`src/rtl/matriz_carregador_pkg.sv`:
```
// Shared types, widths and the packed-layout index helper for the matrix loader.
package matriz_pkg;

    localparam int unsigned DIM_MAX  = 5;
    localparam int unsigned DATA_W   = 8;
    localparam int unsigned MATRIZ_W = DIM_MAX * DIM_MAX * DATA_W;
    localparam int unsigned TAM_W    = 8;
    localparam int unsigned IDX_W    = 3;
    localparam int unsigned CNT_W    = 5;
    localparam int unsigned OFF_W    = 8;

    localparam logic [TAM_W-1:0] TAM_MIN = 8'd2;
    localparam logic [TAM_W-1:0] TAM_MAX = 8'd5;

    typedef enum logic [1:0] {
        IDLE,
        CARREGA,
        PRONTO
    } estado_t;

    // Bit offset of element (i,j); the row stride is always DIM_MAX.
    function automatic logic [OFF_W-1:0] off(input logic [IDX_W-1:0] i,
                                             input logic [IDX_W-1:0] j);
        return OFF_W'((OFF_W'(i) * OFF_W'(DIM_MAX) + OFF_W'(j)) * OFF_W'(DATA_W));
    endfunction

endpackage

```
`src/rtl/matriz_carregador_if.sv`:
```
// Element stream in, packed matrix out, plus control/status of the loader.
interface matriz_carregador_if;
    import matriz_pkg::*;

    logic                start;
    logic [TAM_W-1:0]    tamanho_in;
    logic [DATA_W-1:0]   dado_in;
    logic                dado_valido;
    logic                dado_pronto;
    logic [MATRIZ_W-1:0] matriz;
    logic [TAM_W-1:0]    tamanho;
    logic                matriz_valida;
    logic                consumido;
    logic                ocupado;
    logic                erro;

    // Producer / consumer side.
    modport master (
        output start, tamanho_in, dado_in, dado_valido, consumido,
        input  dado_pronto, matriz, tamanho, matriz_valida, ocupado, erro
    );

    // Loader side.
    modport slave (
        input  start, tamanho_in, dado_in, dado_valido, consumido,
        output dado_pronto, matriz, tamanho, matriz_valida, ocupado, erro
    );

endinterface

```
`src/rtl/matriz_carregador_contador_rc.sv`:
```
// Row/column position counter with wrap at N-1, selectable traversal order
// and a flag marking the last of the N*N elements.
module matriz_contador_rc
    import matriz_pkg::*;
(
    input  logic             clock,
    input  logic             reset,
    input  logic             clr,
    input  logic             avanca,
    input  logic             ordem_coluna,
    input  logic [IDX_W-1:0] n,
    output logic [IDX_W-1:0] lin,
    output logic [IDX_W-1:0] col,
    output logic             ultimo_c
);

    logic [CNT_W-1:0] cnt;
    logic [IDX_W-1:0] n_m1;

    assign n_m1     = IDX_W'(n - IDX_W'(1));
    assign ultimo_c = (cnt == CNT_W'(CNT_W'(n) * CNT_W'(n) - CNT_W'(1)));

    // Position and element count advance on each accepted beat.
    always_ff @(posedge clock or posedge reset) begin
        if (reset) begin
            lin <= '0;
            col <= '0;
            cnt <= '0;
        end else if (clr) begin
            lin <= '0;
            col <= '0;
            cnt <= '0;
        end else if (avanca) begin
            cnt <= CNT_W'(cnt + CNT_W'(1));
            if (ordem_coluna) begin
                if (lin == n_m1) begin
                    lin <= '0;
                    col <= IDX_W'(col + IDX_W'(1));
                end else begin
                    lin <= IDX_W'(lin + IDX_W'(1));
                end
            end else begin
                if (col == n_m1) begin
                    col <= '0;
                    lin <= IDX_W'(lin + IDX_W'(1));
                end else begin
                    col <= IDX_W'(col + IDX_W'(1));
                end
            end
        end
    end

endmodule

```
`src/rtl/matriz_carregador.sv`:
```
// Matrix loader: assembles a stream of elements into the packed matrix bus
// and exposes tamanho only while a complete matrix is held.
// Optional build macro MATRIZ_COLUNA_EN: elements arrive column-major.
module matriz_carregador
    import matriz_pkg::*;
(
    input  logic                clock,
    input  logic                reset,
    matriz_carregador_if.slave  bus
);

    estado_t          estado;
    logic [TAM_W-1:0] n_q;
    logic [IDX_W-1:0] lin;
    logic [IDX_W-1:0] col;
    logic             ultimo_c;
    logic             legal_c;
    logic             clr_c;
    logic             aceita_c;
    logic             ordem_coluna_c;

`ifdef MATRIZ_COLUNA_EN
    assign ordem_coluna_c = 1'b1;
`else
    assign ordem_coluna_c = 1'b0;
`endif

    assign legal_c  = (bus.tamanho_in >= TAM_MIN) && (bus.tamanho_in <= TAM_MAX);
    assign clr_c    = (estado == IDLE) && bus.start && legal_c;
    assign aceita_c = (estado == CARREGA) && bus.dado_valido && bus.dado_pronto;

    matriz_contador_rc u_contador (
        .clock        (clock),
        .reset        (reset),
        .clr          (clr_c),
        .avanca       (aceita_c),
        .ordem_coluna (ordem_coluna_c),
        .n            (n_q[IDX_W-1:0]),
        .lin          (lin),
        .col          (col),
        .ultimo_c     (ultimo_c)
    );

    // Control FSM with registered outputs; matriz is only touched on a legal
    // start (clear) or an accepted beat (element write).
    always_ff @(posedge clock or posedge reset) begin
        if (reset) begin
            estado            <= IDLE;
            n_q               <= '0;
            bus.matriz        <= '0;
            bus.tamanho       <= '0;
            bus.matriz_valida <= 1'b0;
            bus.dado_pronto   <= 1'b0;
            bus.ocupado       <= 1'b0;
            bus.erro          <= 1'b0;
        end else begin
            bus.erro <= 1'b0;
            case (estado)
                IDLE: begin
                    if (bus.start) begin
                        if (legal_c) begin
                            n_q             <= bus.tamanho_in;
                            bus.matriz      <= '0;
                            bus.dado_pronto <= 1'b1;
                            bus.ocupado     <= 1'b1;
                            estado          <= CARREGA;
                        end else begin
                            bus.erro <= 1'b1;
                        end
                    end
                end
                CARREGA: begin
                    if (aceita_c) begin
                        bus.matriz[off(lin, col) +: DATA_W] <= bus.dado_in;
                        if (ultimo_c) begin
                            bus.matriz_valida <= 1'b1;
                            bus.tamanho       <= n_q;
                            bus.dado_pronto   <= 1'b0;
                            estado            <= PRONTO;
                        end
                    end
                end
                PRONTO: begin
                    if (bus.consumido) begin
                        bus.matriz_valida <= 1'b0;
                        bus.tamanho       <= '0;
                        bus.ocupado       <= 1'b0;
                        estado            <= IDLE;
                    end
                end
                default: estado <= IDLE;
            endcase
        end
    end

endmodule

```
`src/flat_wrapper.sv`:
```
// flat-port wrapper written by rule: the top's interface ports become plain ports
module matriz_carregador_flat import matriz_pkg::*;
  (clock, reset, bus_start, bus_tamanho_in, bus_dado_in, bus_dado_valido, bus_consumido, bus_dado_pronto, bus_matriz, bus_tamanho, bus_matriz_valida, bus_ocupado, bus_erro);
  matriz_carregador_if bus_i ();
  input  logic clock;
  input  logic reset;
  input wire logic [$bits(bus_i.start)-1:0] bus_start;
  input wire logic [$bits(bus_i.tamanho_in)-1:0] bus_tamanho_in;
  input wire logic [$bits(bus_i.dado_in)-1:0] bus_dado_in;
  input wire logic [$bits(bus_i.dado_valido)-1:0] bus_dado_valido;
  input wire logic [$bits(bus_i.consumido)-1:0] bus_consumido;
  output wire logic [$bits(bus_i.dado_pronto)-1:0] bus_dado_pronto;
  output wire logic [$bits(bus_i.matriz)-1:0] bus_matriz;
  output wire logic [$bits(bus_i.tamanho)-1:0] bus_tamanho;
  output wire logic [$bits(bus_i.matriz_valida)-1:0] bus_matriz_valida;
  output wire logic [$bits(bus_i.ocupado)-1:0] bus_ocupado;
  output wire logic [$bits(bus_i.erro)-1:0] bus_erro;
  assign bus_i.start = bus_start;
  assign bus_i.tamanho_in = bus_tamanho_in;
  assign bus_i.dado_in = bus_dado_in;
  assign bus_i.dado_valido = bus_dado_valido;
  assign bus_i.consumido = bus_consumido;
  assign bus_dado_pronto = bus_i.dado_pronto;
  assign bus_matriz = bus_i.matriz;
  assign bus_tamanho = bus_i.tamanho;
  assign bus_matriz_valida = bus_i.matriz_valida;
  assign bus_ocupado = bus_i.ocupado;
  assign bus_erro = bus_i.erro;
  matriz_carregador u_core (.clock(clock), .reset(reset), .bus(bus_i));
endmodule
```
`config.mk`:
```
export PLATFORM = asap7
export DESIGN_NAME = matriz_carregador_flat
export DESIGN_NICKNAME = d
export VERILOG_FILES = /design/src/rtl/matriz_carregador_pkg.sv /design/src/rtl/matriz_carregador_if.sv /design/src/rtl/matriz_carregador_contador_rc.sv /design/src/rtl/matriz_carregador.sv /design/src/flat_wrapper.sv
export SDC_FILE = /design/constraint.sdc
export NUM_CORES = 1
export LEC_CHECK = 0
export BUFFER_PORTS_ARGS = -buffer_cell BUFx2_ASAP7_75t_R
export CORE_MARGIN = 1
export CORE_UTILIZATION = 60
export CORNER = TC
export CTS_BUF_LIST = BUFx4_ASAP7_75t_R BUFx8_ASAP7_75t_R BUFx16f_ASAP7_75t_R
export CTS_CLUSTER_DIAMETER = 15
export DETAILED_ROUTE_END_ITERATION = 10
export PLACE_DENSITY = 0.93
export SYNTH_ARGS = -nofsm -noshare
export SYNTH_HDL_FRONTEND = slang
export SYNTH_SLANG_ARGS = --single-unit
```
`constraint.sdc`:
```
# times in ps, capacitances in fF
create_clock -name clock -period 2230 [get_ports clock]
set_input_delay 446 -clock clock [delete_from_list [all_inputs] [get_ports clock]]
set_output_delay 446 -clock clock [all_outputs]
set_load 1 [all_outputs]
```
* Word level (Yosys, flattened, before mapping) *
Index checks and enable logic that the tools add are counted.

operators by class
  $lt $le $gt $ge = 2
  bitwise logic cells = 0
  div/mod/pow operators = 0
  $add $sub $neg = 7
  equal/unequal tests = 9
  reductions and logical operators = 18
  multipliers = 2
  mux-type cells = 36
  shift operators = 2

operator list
  kind                        number
  $mux W200                   3
  $pmux W200 S2               1
  $bwmux W200                 1
  $shift A8 B10 Y200 const A  1
  $shiftx A8 B10 Y200         1
  $mux W8                     3
  $mux W3                     6
  $pmux W8 S2                 1
  $reduce_and A4 Y1           3
  $mux W1                     10
  $mux W2                     5
  $mux W5                     2
  $neg A8 Y10                 1
  $reduce_and A5 Y1           2
  $reduce_bool A2 Y1          5
  $ge A8 B2 Y1 const B        1
  $le A8 B3 Y1 const B        1
  $add A3 B1 Y3 const B       2
  $ne A2 B2 Y1 const B        3
  $pmux W1 S2                 3
  $pmux W2 S3                 1
  $add A5 B1 Y5 const B       1
  $add A5 B3 Y5               1
  $eq A5 B5 Y1                1
  other kinds (12)            17

word-level totals
  register bits = 233
  memory bits (writable) = 0
  bits in latches = 0
  bits of input ports = 21
  memories kept = 0
  memory bits (read-only) = 0

* Longest topological paths before layout *
Gate-level depths: netlist of the first run.

  word-level depth = 7
  mapped depth = 14

* Hierarchy *
A second synthesis of the first run with hierarchy kept.

unflattened totals
  cell total of the unflattened synthesis = 1165
  area, all modules = 174.596 um^2

by module, submodules not included
  module              times used  seq. area each (um^2)  cells each  area each (um^2)
  matriz_carregador   1           84.156                 1066        161.065
  matriz_contador_rc  1           4.170                  99          13.530

* Worst setup path after synthesis of the first run *
Ideal clock, no wire load.

  kind = input-to-reg
  start point = input bus_tamanho_in[6]
  end point = register u_core.u_contador.lin[2]
  stages = 8
  data required time = 2206.4 ps
  setup slack = 1514.2 ps
  arrival time = 692.1 ps
  setup time = 23.6 ps
  cells stage by stage = OR5x1 OR3x1 BUFx6f NAND2x2 BUFx6f OAI21x1 OR4x1 OAI21x1

between the ends
  word-level cells in the longest chain between the ends = 5
  elaborated cells on any way between the ends = 8

ends and longest elaborated chain
  element                                       line                                 text
  start: declaration                            flat_wrapper.sv:8                    input wire logic [$bits(bus_i.tamanho_in)-1:0] bus_tamanho_in;
  $ge A8 B2 Y1 or $le A8 B3 Y1 (tied branches)  matriz_carregador.sv:28              assign legal_c = (bus.tamanho_in >= TAM_MIN) && (bus.tamanho_in <= TAM_MAX);
  $logic_and A1 B1 Y1 (*)                       matriz_carregador.sv:28
  $logic_and A1 B1 Y1 (*)                       matriz_carregador.sv:29              assign clr_c = (estado == IDLE) && bus.start && legal_c;
  $reduce_bool A2 Y1 (no line)                  n/a
  $reduce_and A2 Y1 (no line)                   n/a
  end signal: assignment                        matriz_carregador_contador_rc.sv:40  lin <= IDX_W'(lin + IDX_W'(1));
  end signal: assignment                        matriz_carregador_contador_rc.sv:45  lin <= IDX_W'(lin + IDX_W'(1));
  end: declaration                              matriz_carregador_contador_rc.sv:12  output logic [IDX_W-1:0] lin,

Every way passes the cells marked *; elsewhere a longest branch is shown, timed or not.
A chain may end at the register's enable or synchronous reset.

* Final worst setup path of the first run *
  start point = input bus_tamanho_in[6]
  end point = register u_core.bus.matriz[172] (netlist name)

between the ends
  word-level cells in the longest chain between the ends = 4
  elaborated cells on any way between the ends = 5

ends and longest elaborated chain
  element                                       line
  $ge A8 B2 Y1 or $le A8 B3 Y1 (tied branches)  matriz_carregador.sv:28
  $logic_and A1 B1 Y1 (*)                       matriz_carregador.sv:28
  $ne A2 B1 Y1 (no line) (*)                    n/a
  $reduce_and A4 Y1 (no line) (*)               n/a

Marks and branches as above.

==> results.sh, run 1 <==
export IMPL_final_nets=1494
export IMPL_run_status="finished clean"
export IMPL_gp_congestion=0.584
export IMPL_ant_nets=0
export IMPL_required_ps=2308
export IMPL_cts_root_buf="BUFx4"
export IMPL_hold_buffers=0
export IMPL_synthArstFlopShare_pct=100
export IMPL_die_h_um=18.4
export IMPL_hp_class="reg -> reg"
export IMPL_fp_row_count=60
export IMPL_synth_comb_area_leader="compound AO/OA/AOI/OAI gates"
export IMPL_worstSkewPairLatency_ps=101
export IMPL_ys_types=37
export IMPL_postLayoutCellArea_um2=193
export IMPL_synth_flop_cell="DFFASRHQNx1"
export IMPL_synth_simple_gate_area_share_pct=13.1
export IMPL_grt_pass1_vias=11100
export IMPL_maxCapViolations=0
export IMPL_fin_crit_ps=739
export IMPL_core_area_um2=264
export IMPL_vias=12400
export IMPL_ioPinCount=233
export IMPL_synthCells=1036
export IMPL_syn_area_per_cell_um2=0.155
export IMPL_wire_per_inst_um=2.46
export IMPL_syn_to_final_growth_pct=20.4
export IMPL_synth_area_um2=161
export IMPL_pre_cts_slack_ps=1408
export IMPL_wl_um=3960
export IMPL_path_clk_slew_ps=15
export IMPL_layout_cells_non_filler=1610
export IMPL_ys_ff_latch=233
export IMPL_worstSetupStartpointType="input pin"
export IMPL_grt_max_degree=85
export IMPL_r2r_cells=10
export IMPL_yosysMostFrequentCell="DFFASRHQNx1"
export IMPL_synth_largest_area_cell="DFFASRHQNx1"
export IMPL_arrival_ps=817
export IMPL_track_usage_pct=13.6
export IMPL_cts_tree="built"
export IMPL_setup_slack_ps=1491
export IMPL_cts_resized_gates=0
export IMPL_period_share_pct=33.1
export IMPL_holdWs_ps=56.7
export IMPL_route_detailed_drc=0
export IMPL_hpwl_um=2850
export IMPL_die_w_um=18.4
export IMPL_numCtsBuffers=27
export IMPL_synth_fa_ha_area_share_pct=0.336
export IMPL_finalPower_uw=621
export IMPL_crit_type="in -> reg"
export IMPL_synth_top_area_share_pct=54.9
export IMPL_yosysSeqAreaShare_pct=54.9
export IMPL_n_antenna_cell=0
export IMPL_slew_viol_final=0
export IMPL_die_area_um2=337
export IMPL_maxSlewHeadroom_pct=22.3
export IMPL_drive_above_1_share_pct=26.5
export IMPL_hold_viol_final=0
export IMPL_grt_pass1_wl_um=6020
export IMPL_crit_path_max_fanout=35
export IMPL_rsz0062_at_grt="false"
export IMPL_cp_end_kind="flip-flop"
export IMPL_ctsHtreeMaxLevel=1
export IMPL_finalSetupViolations=0
export IMPL_pwr_density_cell_nw_per_um2=3210
export IMPL_fin_tns_setup_ps=0
export IMPL_place_area_um2=186
export IMPL_cts_sinks=233
export IMPL_post_synth_most_frequent_cells="DFFASRHQNx1 (233), INVx1 (230), AO32x1 (103)"
export IMPL_fin_skew_ps=7.84
export IMPL_utilization_pct=73.2
export IMPL_dpl_cell_count=1562
export IMPL_tightest_slew_ps=249
export IMPL_ys_warn_count=1
export IMPL_synth_xor_area_share_pct=1.62
export IMPL_port_buffers=232
export IMPL_drt_pass1_iter_count=4
export IMPL_grt_ovfl_total=0
export IMPL_synth_compound_area_share_pct=20.3
export IMPL_fmax_mhz=1350
export IMPL_p_leak_nw=128
export IMPL_clock_path_buffers=3
export IMPL_synthTopCellsByArea="DFFASRHQNx1 (55%), AO32x1 (7.5%), OAI22x1 (6.9%), INVx1 (6.3%), AND3x1 (2.9%)"
export IMPL_vias_per_cell=7.72
export IMPL_drt_iter0_drc=432
export IMPL_initial_utilization_pct=60.8
export IMPL_cts_setup_buffers=0
export IMPL_hold_path_depth=1
export IMPL_irDropWorstVdd_mv=1.67
where the power goes:
part | internal, mW | leakage (nW) | switching [mW]
Sequential | 0.182 | 39.0 | 0.0357
Clock | 0.0563 | 9.20 | 0.0435
Combinational | 0.124 | 80.0 | 0.179
Total | 0.362 | 128 | 0.258
per-layer routing:
layer | vias up | global-route usage, % | wire (um)
M6 | 0 | 0 | 0
M1 | 4158 | - | -
M5 | 2 | 3.77 | 178
M7 | - | 0 | 0
M3 | 1432 | 29.5 | 2070
M4 | 215 | 3.99 | 689
M2 | 6621 | 29.5 | 1020
state kept, by name (all words and copies together) (netlist names):
| register | flops |
|---|---|
| u_core.u_contador.col | 3 |
| u_core.bus.matriz_valida | 1 |
| u_core.bus.ocupado | 1 |
| u_core.bus.dado_pronto | 1 |
| u_core.n_q | 8 |
| u_core.u_contador.cnt | 5 |
| u_core.bus.matriz | 200 |
| u_core.bus.tamanho | 8 |
| u_core.u_contador.lin | 3 |
| u_core.bus.erro | 1 |
| u_core.estado | 2 |
final cells by class:
class	instances	area (um2)
sequential	233	88.3
tap	120	3.50
inverter	230	10.1
multi-input combinational	511	56.9
tie	233	10.2
clock buffer	42	6.55
timing repair buffer	235	17.2
clock inverter	6	0.671
fill	1154	70.7
final timing paths:
check                                                      to  slack (ps)                                  from
hold / removal              u_core.bus.matriz[39]$_DFFE_PP0P_          57     u_core.bus.matriz[39]$_DFFE_PP0P_
max in group asynchronous    u_core.bus.matriz[5]$_DFFE_PP0P_        1509                                 reset
min in group asynchronous  u_core.bus.matriz[186]$_DFFE_PP0P_         370                                 reset
setup reg to reg            u_core.bus.matriz[36]$_DFFE_PP0P_        1529  u_core.u_contador.lin[0]$_DFFE_PP0P_
hold reg to reg             u_core.bus.matriz[39]$_DFFE_PP0P_          57     u_core.bus.matriz[39]$_DFFE_PP0P_
setup / recovery           u_core.bus.matriz[172]$_DFFE_PP0P_        1491                     bus_tamanho_in[6]
logic make-up (layout without fill, tap and decap cells):
kind of cell,Yosys count,count (layout)
and+or+nand+nor,223,223
DFF,233,233
adders and majority gates,3,3
xor gates and xnor gates,16,16
other,1,233
AOI/OAI and AO/OA,269,269
buffers and inverters,291,513
cell usage in the layout (no fill, tap or decap), types with 5 or more instances in the layout:
cell         count
OA211x2          6
TIEHIx1        233
NAND2x2         10
OR4x1           14
AND3x1          53
AND2x2          35
AO21x1          27
XNOR2x2          5
XOR2x2           8
OAI21x1         19
OAI22x1         76
DFFASRHQNx1    233
OR2x2           15
NOR2x1          31
OA21x2          26
OR3x1           11
INVx1          229
AO32x1         103
BUFx2          232
BUFx8           31
BUFx4           11
AND4x1          14
AOI21x1          9
NAND2x1         32
worst max-delay path, stage by stage:
cell and delay [ps]:
BUFx2 15, OR5x1 60, OR3x1 45, NAND2x2 69
AO32x1 101, AND3x1 42, OR2x2 19
Power figures use the tool's default switching activity.
==> run 2: changes to the inputs <==
--- a/config.mk
+++ b/config.mk
@@ -7,12 +7,12 @@
 export LEC_CHECK = 0
 export BUFFER_PORTS_ARGS = -buffer_cell BUFx2_ASAP7_75t_R
 export CORE_MARGIN = 1
-export CORE_UTILIZATION = 60
+export CORE_UTILIZATION = 57
 export CORNER = TC
 export CTS_BUF_LIST = BUFx4_ASAP7_75t_R BUFx8_ASAP7_75t_R BUFx16f_ASAP7_75t_R
 export CTS_CLUSTER_DIAMETER = 15
 export DETAILED_ROUTE_END_ITERATION = 10
-export PLACE_DENSITY = 0.93
+export PLACE_DENSITY = 0.9
 export SYNTH_ARGS = -nofsm -noshare
 export SYNTH_HDL_FRONTEND = slang
 export SYNTH_SLANG_ARGS = --single-unit
==> constraint.sdc (replaced) <==
# times in ps, capacitances in fF
create_clock -name clock -period 760 [get_ports clock]
set_input_delay 152 -clock clock [delete_from_list [all_inputs] [get_ports clock]]
set_output_delay 152 -clock clock [all_outputs]
set_load 1 [all_outputs]
==> results.sh, run 2 (same netlist as run 1, synthesis figures left out) <==
export IMPL_run_status="complete, but fails checks"
export IMPL_violations="slew limit"
export IMPL_fmax_mhz=1450
export IMPL_fin_skew_ps=8.23
export IMPL_mostFrequentLayoutCells="DFFASRHQNx1 (233), TIEHIx1 (233), BUFx2 (232)"
export IMPL_drt_pass1_iter_count=4
export IMPL_cts_resized_gates=0
export IMPL_p_sw_share_pct=41.4
export IMPL_port_buffers=232
export IMPL_grt_ovfl_total=0
export IMPL_fp_row_count=61
export IMPL_cts_tree="built"
export IMPL_maxCapViolations=0
export IMPL_period_share_pct=90.7
export IMPL_fin_crit_ps=689
export IMPL_cts_sinks=233
export IMPL_required_ps=831
export IMPL_slew_viol_final=49
export IMPL_drt_iter0_drc=457
export IMPL_ant_nets=0
export IMPL_irDropWorstVdd_mv=4.78
export IMPL_ioPinCount=233
export IMPL_worstSkewPairLatency_ps=99
export IMPL_drive_above_1_share_pct=26.4
export IMPL_hp_class="reg -> reg"
export IMPL_largest_registers="u_core.bus.matriz x200, u_core.bus.tamanho x8, u_core.n_q x8"
export IMPL_hold_viol_final=0
export IMPL_route_detailed_drc=0
export IMPL_path_clk_slew_ps=16
export IMPL_ctsHtreeMaxLevel=1
export IMPL_cp_end_kind="flip-flop"
export IMPL_maxSlewHeadroom_pct=-2.84
export IMPL_top_register="u_core.bus.matriz"
export IMPL_die_area_um2=353
export IMPL_initial_utilization_pct=58.3
export IMPL_final_nets=1492
export IMPL_n_antenna_cell=0
export IMPL_fin_tns_setup_ps=0
export IMPL_die_w_um=18.8
export IMPL_grt_pass1_wl_um=5900
export IMPL_worstSetupStartpointType="flip-flop"
export IMPL_hpwl_um=2870
export IMPL_core_area_um2=276
export IMPL_finalPower_mw=1.81
export IMPL_cts_root_buf="BUFx4"
export IMPL_gp_congestion=0.592
export IMPL_vias=12300
export IMPL_finalSetupViolations=0
export IMPL_crit_type="reg -> reg"
export IMPL_grt_pass1_vias=10800
export IMPL_p_comb_share_pct=49.1
export IMPL_vias_per_cell=7.65
export IMPL_syn_to_final_growth_pct=20.1
export IMPL_clock_path_buffers=3
export IMPL_track_usage_pct=13.1
export IMPL_share_seq_of_total_power_pct=35.3
export IMPL_hold_buffers=0
export IMPL_p_sw_uw=750
export IMPL_arrival_ps=760
export IMPL_p_leak_nw=128
export IMPL_rsz0062_at_grt="false"
export IMPL_die_h_um=18.8
export IMPL_wire_per_inst_um=2.44
export IMPL_pwr_density_cell_nw_per_um2=9370
export IMPL_clkPwrFrac_pct=15.7
export IMPL_cts_setup_buffers=0
export IMPL_largest_register_ff_count=200
export IMPL_wl_um=3920
export IMPL_tightest_slew_ps=329
export IMPL_grt_max_degree=126
export IMPL_p_int_mw=1.06
export IMPL_numCtsBuffers=26
export IMPL_crit_path_max_fanout=27
==> run 2: cell count changes in the layout (fill, tap and decap cells not counted), sizes merged <==
cell / change
INV: -2
BUF: +1
CKINVDC: -1
==> run 2: area by class of cell <==
| cell class | count | area (um2) |
|---|---|---|
| Clock buffer | 44 | 6.53 |
| Clock inverter | 3 | 0.204 |
| Fill cell | 1261 | 82.6 |
| Inverter | 230 | 10.1 |
| Multi-Input combinational cell | 511 | 56.9 |
| Sequential cell | 233 | 88.3 |
| Tap cell | 122 | 3.56 |
| Tie cell | 233 | 10.2 |
| Timing Repair Buffer | 234 | 17.2 |
==> run 2: power by group through the flow <==
stage | Sequential [mW] | Combinational [mW] | Clock, mW
after CTS | 0.636 | 0.879 | 0.283
after detailed placement | 0.644 | 0.875 | 0
final | 0.638 | 0.888 | 0.283
after global placement | 0.641 | 0.861 | 0
after floorplan | 0.622 | 0.697 | 0
after global routing | 0.644 | 0.922 | 0.295
==> run 2: path summary, 6_finish.rpt <==
kind	end	cells after the start	slack, ps	start
min in group asynchronous	u_core.bus.matriz[185]$_DFFE_PP0P_	2	60	reset
max reg2reg	u_core.bus.matriz[36]$_DFFE_PP0P_	10	71	u_core.u_contador.lin[0]$_DFFE_PP0P_
min	u_core.bus.matriz[37]$_DFFE_PP0P_	1	57	u_core.bus.matriz[37]$_DFFE_PP0P_
max in group asynchronous	u_core.n_q[7]$_DFFE_PP0P_	3	455	reset
min reg2reg	u_core.bus.matriz[37]$_DFFE_PP0P_	1	57	u_core.bus.matriz[37]$_DFFE_PP0P_
max	u_core.bus.matriz[36]$_DFFE_PP0P_	10	71	u_core.u_contador.lin[0]$_DFFE_PP0P_
==> run 2: worst max-delay path, cell delays in order (launching register included) <==
cell and delay (ps):
DFFASRHQNx1 109, OR2x2 45, FAx1 22, INVx1 20, FAx1 151, INVx1 59, AND3x1 54, AND2x2 40
NAND2x2 64, NAND2x1 56, OAI22x1 28
==> run 2: per-stage QoR <==
stage	setup slack, ps	instance area (um2)	hold WS (ps)	cells	utilization [%]
after global placement	116	186	56.9	1563	67.6
after CTS	90.2	193	56.9	1610	70.0
final	70.5	193	56.9	1610	70.0
after global routing	51.0	193	58.4	1610	70.0
after floorplan	247	171	55.2	1268	-
after detailed placement	99.0	186	57.3	1563	67.6
==> run 2: per-layer routing <==
layer | vias up | part of all wire (%) | wire [um] | GRT usage, %
M1 | 4157 | - | - | -
M7 | - | 0 | 0 | 0
M5 | 2 | 4.8 | 188 | 3.41
M2 | 6486 | 26 | 1030 | 29.5
M4 | 214 | 18 | 694 | 3.43
M3 | 1458 | 51 | 2010 | 28.3
M6 | 0 | 0 | 0 | 0
==> run 3: changes to the inputs <==
--- a/config.mk
+++ b/config.mk
@@ -7,12 +7,12 @@
 export LEC_CHECK = 0
 export BUFFER_PORTS_ARGS = -buffer_cell BUFx2_ASAP7_75t_R
 export CORE_MARGIN = 1
-export CORE_UTILIZATION = 57
+export CORE_UTILIZATION = 60
 export CORNER = TC
 export CTS_BUF_LIST = BUFx4_ASAP7_75t_R BUFx8_ASAP7_75t_R BUFx16f_ASAP7_75t_R
 export CTS_CLUSTER_DIAMETER = 15
 export DETAILED_ROUTE_END_ITERATION = 10
-export PLACE_DENSITY = 0.9
+export PLACE_DENSITY = 0.93
 export SYNTH_ARGS = -nofsm -noshare
 export SYNTH_HDL_FRONTEND = slang
 export SYNTH_SLANG_ARGS = --single-unit
==> constraint.sdc (replaced) <==
# times in ps, capacitances in fF
create_clock -name clock -period 830 [get_ports clock]
set_input_delay 166 -clock clock [delete_from_list [all_inputs] [get_ports clock]]
set_output_delay 166 -clock clock [all_outputs]
set_load 1 [all_outputs]
==> results.sh, run 3 (same netlist as run 1, synthesis figures left out) <==
export IMPL_run_status="finished clean"
export IMPL_cp_slowest_cell="FAx1"
export IMPL_drt_iter0_drc=512
export IMPL_route_detailed_drc=0
export IMPL_dpl_cell_count=1562
export IMPL_pwr_density_cell_nw_per_um2=8640
export IMPL_fin_crit_ps=691
export IMPL_maxCapViolations=0
export IMPL_syn_to_final_growth_pct=20.4
export IMPL_hpwl_um=2850
export IMPL_arrival_ps=764
export IMPL_cts_tree="built"
export IMPL_finalSetupViolations=0
export IMPL_gp_congestion=0.601
export IMPL_fp_row_count=60
export IMPL_wl_um=3940
export IMPL_final_nets=1493
export IMPL_period_share_pct=83.2
export IMPL_grt_max_degree=103
export IMPL_clock_path_buffers=3
export IMPL_grt_pass1_wl_um=6010
export IMPL_slew_viol_final=0
export IMPL_die_h_um=18.4
export IMPL_tightest_slew_ps=222
export IMPL_die_area_um2=337
export IMPL_required_ps=903
export IMPL_cp_end_kind="flip-flop"
export IMPL_crit_type="reg -> reg"
export IMPL_ioPinCount=233
export IMPL_largest_registers="u_core.bus.matriz x200, u_core.bus.tamanho x8, u_core.n_q x8"
export IMPL_maxSlewHeadroom_pct=30.5
export IMPL_fin_skew_ps=11.1
export IMPL_top_register="u_core.bus.matriz"
export IMPL_cts_root_buf="BUFx4"
export IMPL_vias_per_cell=7.76
export IMPL_mostFrequentLayoutCells="DFFASRHQNx1 (233), TIEHIx1 (233), BUFx2 (232)"
export IMPL_cts_sinks=233
export IMPL_drt_pass1_iter_count=5
export IMPL_vias=12500
export IMPL_cp_cell_sequence="OR2x2, FAx1, INVx1, FAx1, INVx1, AND3x1, AND2x2, NAND2x2, NAND2x1, OAI22x1"
export IMPL_layout_cells_non_filler=1608
export IMPL_rsz0062_at_grt="false"
export IMPL_irDropWorstVdd_mv=4.63
export IMPL_max_stage_delay_ps=150
export IMPL_track_usage_pct=13.7
export IMPL_die_w_um=18.4
export IMPL_hp_class="reg -> reg"
export IMPL_path_clk_slew_ps=17
export IMPL_crit_path_max_fanout=27
export IMPL_ctsHtreeMaxLevel=1
export IMPL_grt_ovfl_total=0
export IMPL_core_area_um2=264
export IMPL_fmax_mhz=1450
export IMPL_cts_resized_gates=0
export IMPL_drive_above_1_share_pct=26.4
export IMPL_ant_nets=0
export IMPL_grt_pass1_vias=11000
export IMPL_hold_viol_final=0
export IMPL_cts_setup_buffers=0
export IMPL_p_leak_nw=129
export IMPL_port_buffers=232
export IMPL_worstSetupStartpointType="flip-flop"
export IMPL_n_antenna_cell=0
export IMPL_wire_per_inst_um=2.45
export IMPL_largest_register_ff_count=200
export IMPL_initial_utilization_pct=60.8
export IMPL_worstSkewPairLatency_ps=101
export IMPL_numCtsBuffers=26
export IMPL_fin_tns_setup_ps=0
export IMPL_hold_buffers=0
-- run 3: cell type report --
cell class	count	area, um2
Inverter	230	10.1
Timing Repair Buffer	235	17.2
Fill cell	1027	70.7
Tap cell	120	3.50
Sequential cell	233	88.3
Tie cell	233	10.2
Clock inverter	5	0.350
Clock buffer	41	6.81
Multi-Input combinational cell	511	56.9
-- run 3: layer usage --
metal | track usage, % | routed length (um) | vias up
M7 | 0 | 0 | -
M6 | 0 | 2 | 0
M5 | 3.36 | 163 | 2
M4 | 3.62 | 685 | 234
M3 | 29.9 | 2070 | 1499
M2 | 30.1 | 1010 | 6590
M1 | - | - | 4156
-- run 3: final timing paths --
path                                                   endpoint  depth (start not counted)                                 start  slack (ps)
max reg2reg                  u_core.bus.matriz[164]$_DFFE_PP0P_                         10  u_core.u_contador.lin[0]$_DFFE_PP0P_         139
max in group asynchronous  u_core.u_contador.cnt[0]$_DFFE_PP0P_                          3                                 reset         557
min                           u_core.bus.matriz[63]$_DFFE_PP0P_                          1     u_core.bus.matriz[63]$_DFFE_PP0P_          57
min reg2reg                   u_core.bus.matriz[63]$_DFFE_PP0P_                          1     u_core.bus.matriz[63]$_DFFE_PP0P_          57
min in group asynchronous    u_core.bus.matriz[169]$_DFFE_PP0P_                          2                                 reset          99
max                          u_core.bus.matriz[164]$_DFFE_PP0P_                         10  u_core.u_contador.lin[0]$_DFFE_PP0P_         139
-- run 3: through the flow --
| step | worst slack (ps) | power (mW) | hold slack, ps | instance area, um2 | utilization, % |
|---|---|---|---|---|---|
| 6_report | 139 | 1.67 | 57.3 | 193 | 73.2 |
| 5_1_grt | 111 | 1.72 | 58.4 | 193 | 73.2 |
| 4_1_cts | 157 | 1.66 | 57.0 | 193 | 73.2 |
| 3_5_place_dp | 163 | 1.39 | 57.5 | 186 | 70.5 |
| 3_3_place_gp | 185 | 1.37 | 56.9 | 186 | 70.5 |
| 2_1_floorplan | 22.6 | 1.21 | 55.2 | 171 | - |
-- run 3: power breakdown --
group          leakage (nW)  switching [mW]  internal (mW)
clock                  9.58           0.116          0.158
sequential             39.0          0.0971          0.489
combinational          80.1           0.479          0.333
total                   129           0.692          0.980
-- run 3: worst max-delay path: cells and delay by family, from the launching register on --
kind | cells | cell delay (ps)
simple gates | 5 | 261
fa+ha+maj | 2 | 171
flops | 1 | 107
buf+inv | 2 | 80
compound gates | 1 | 30
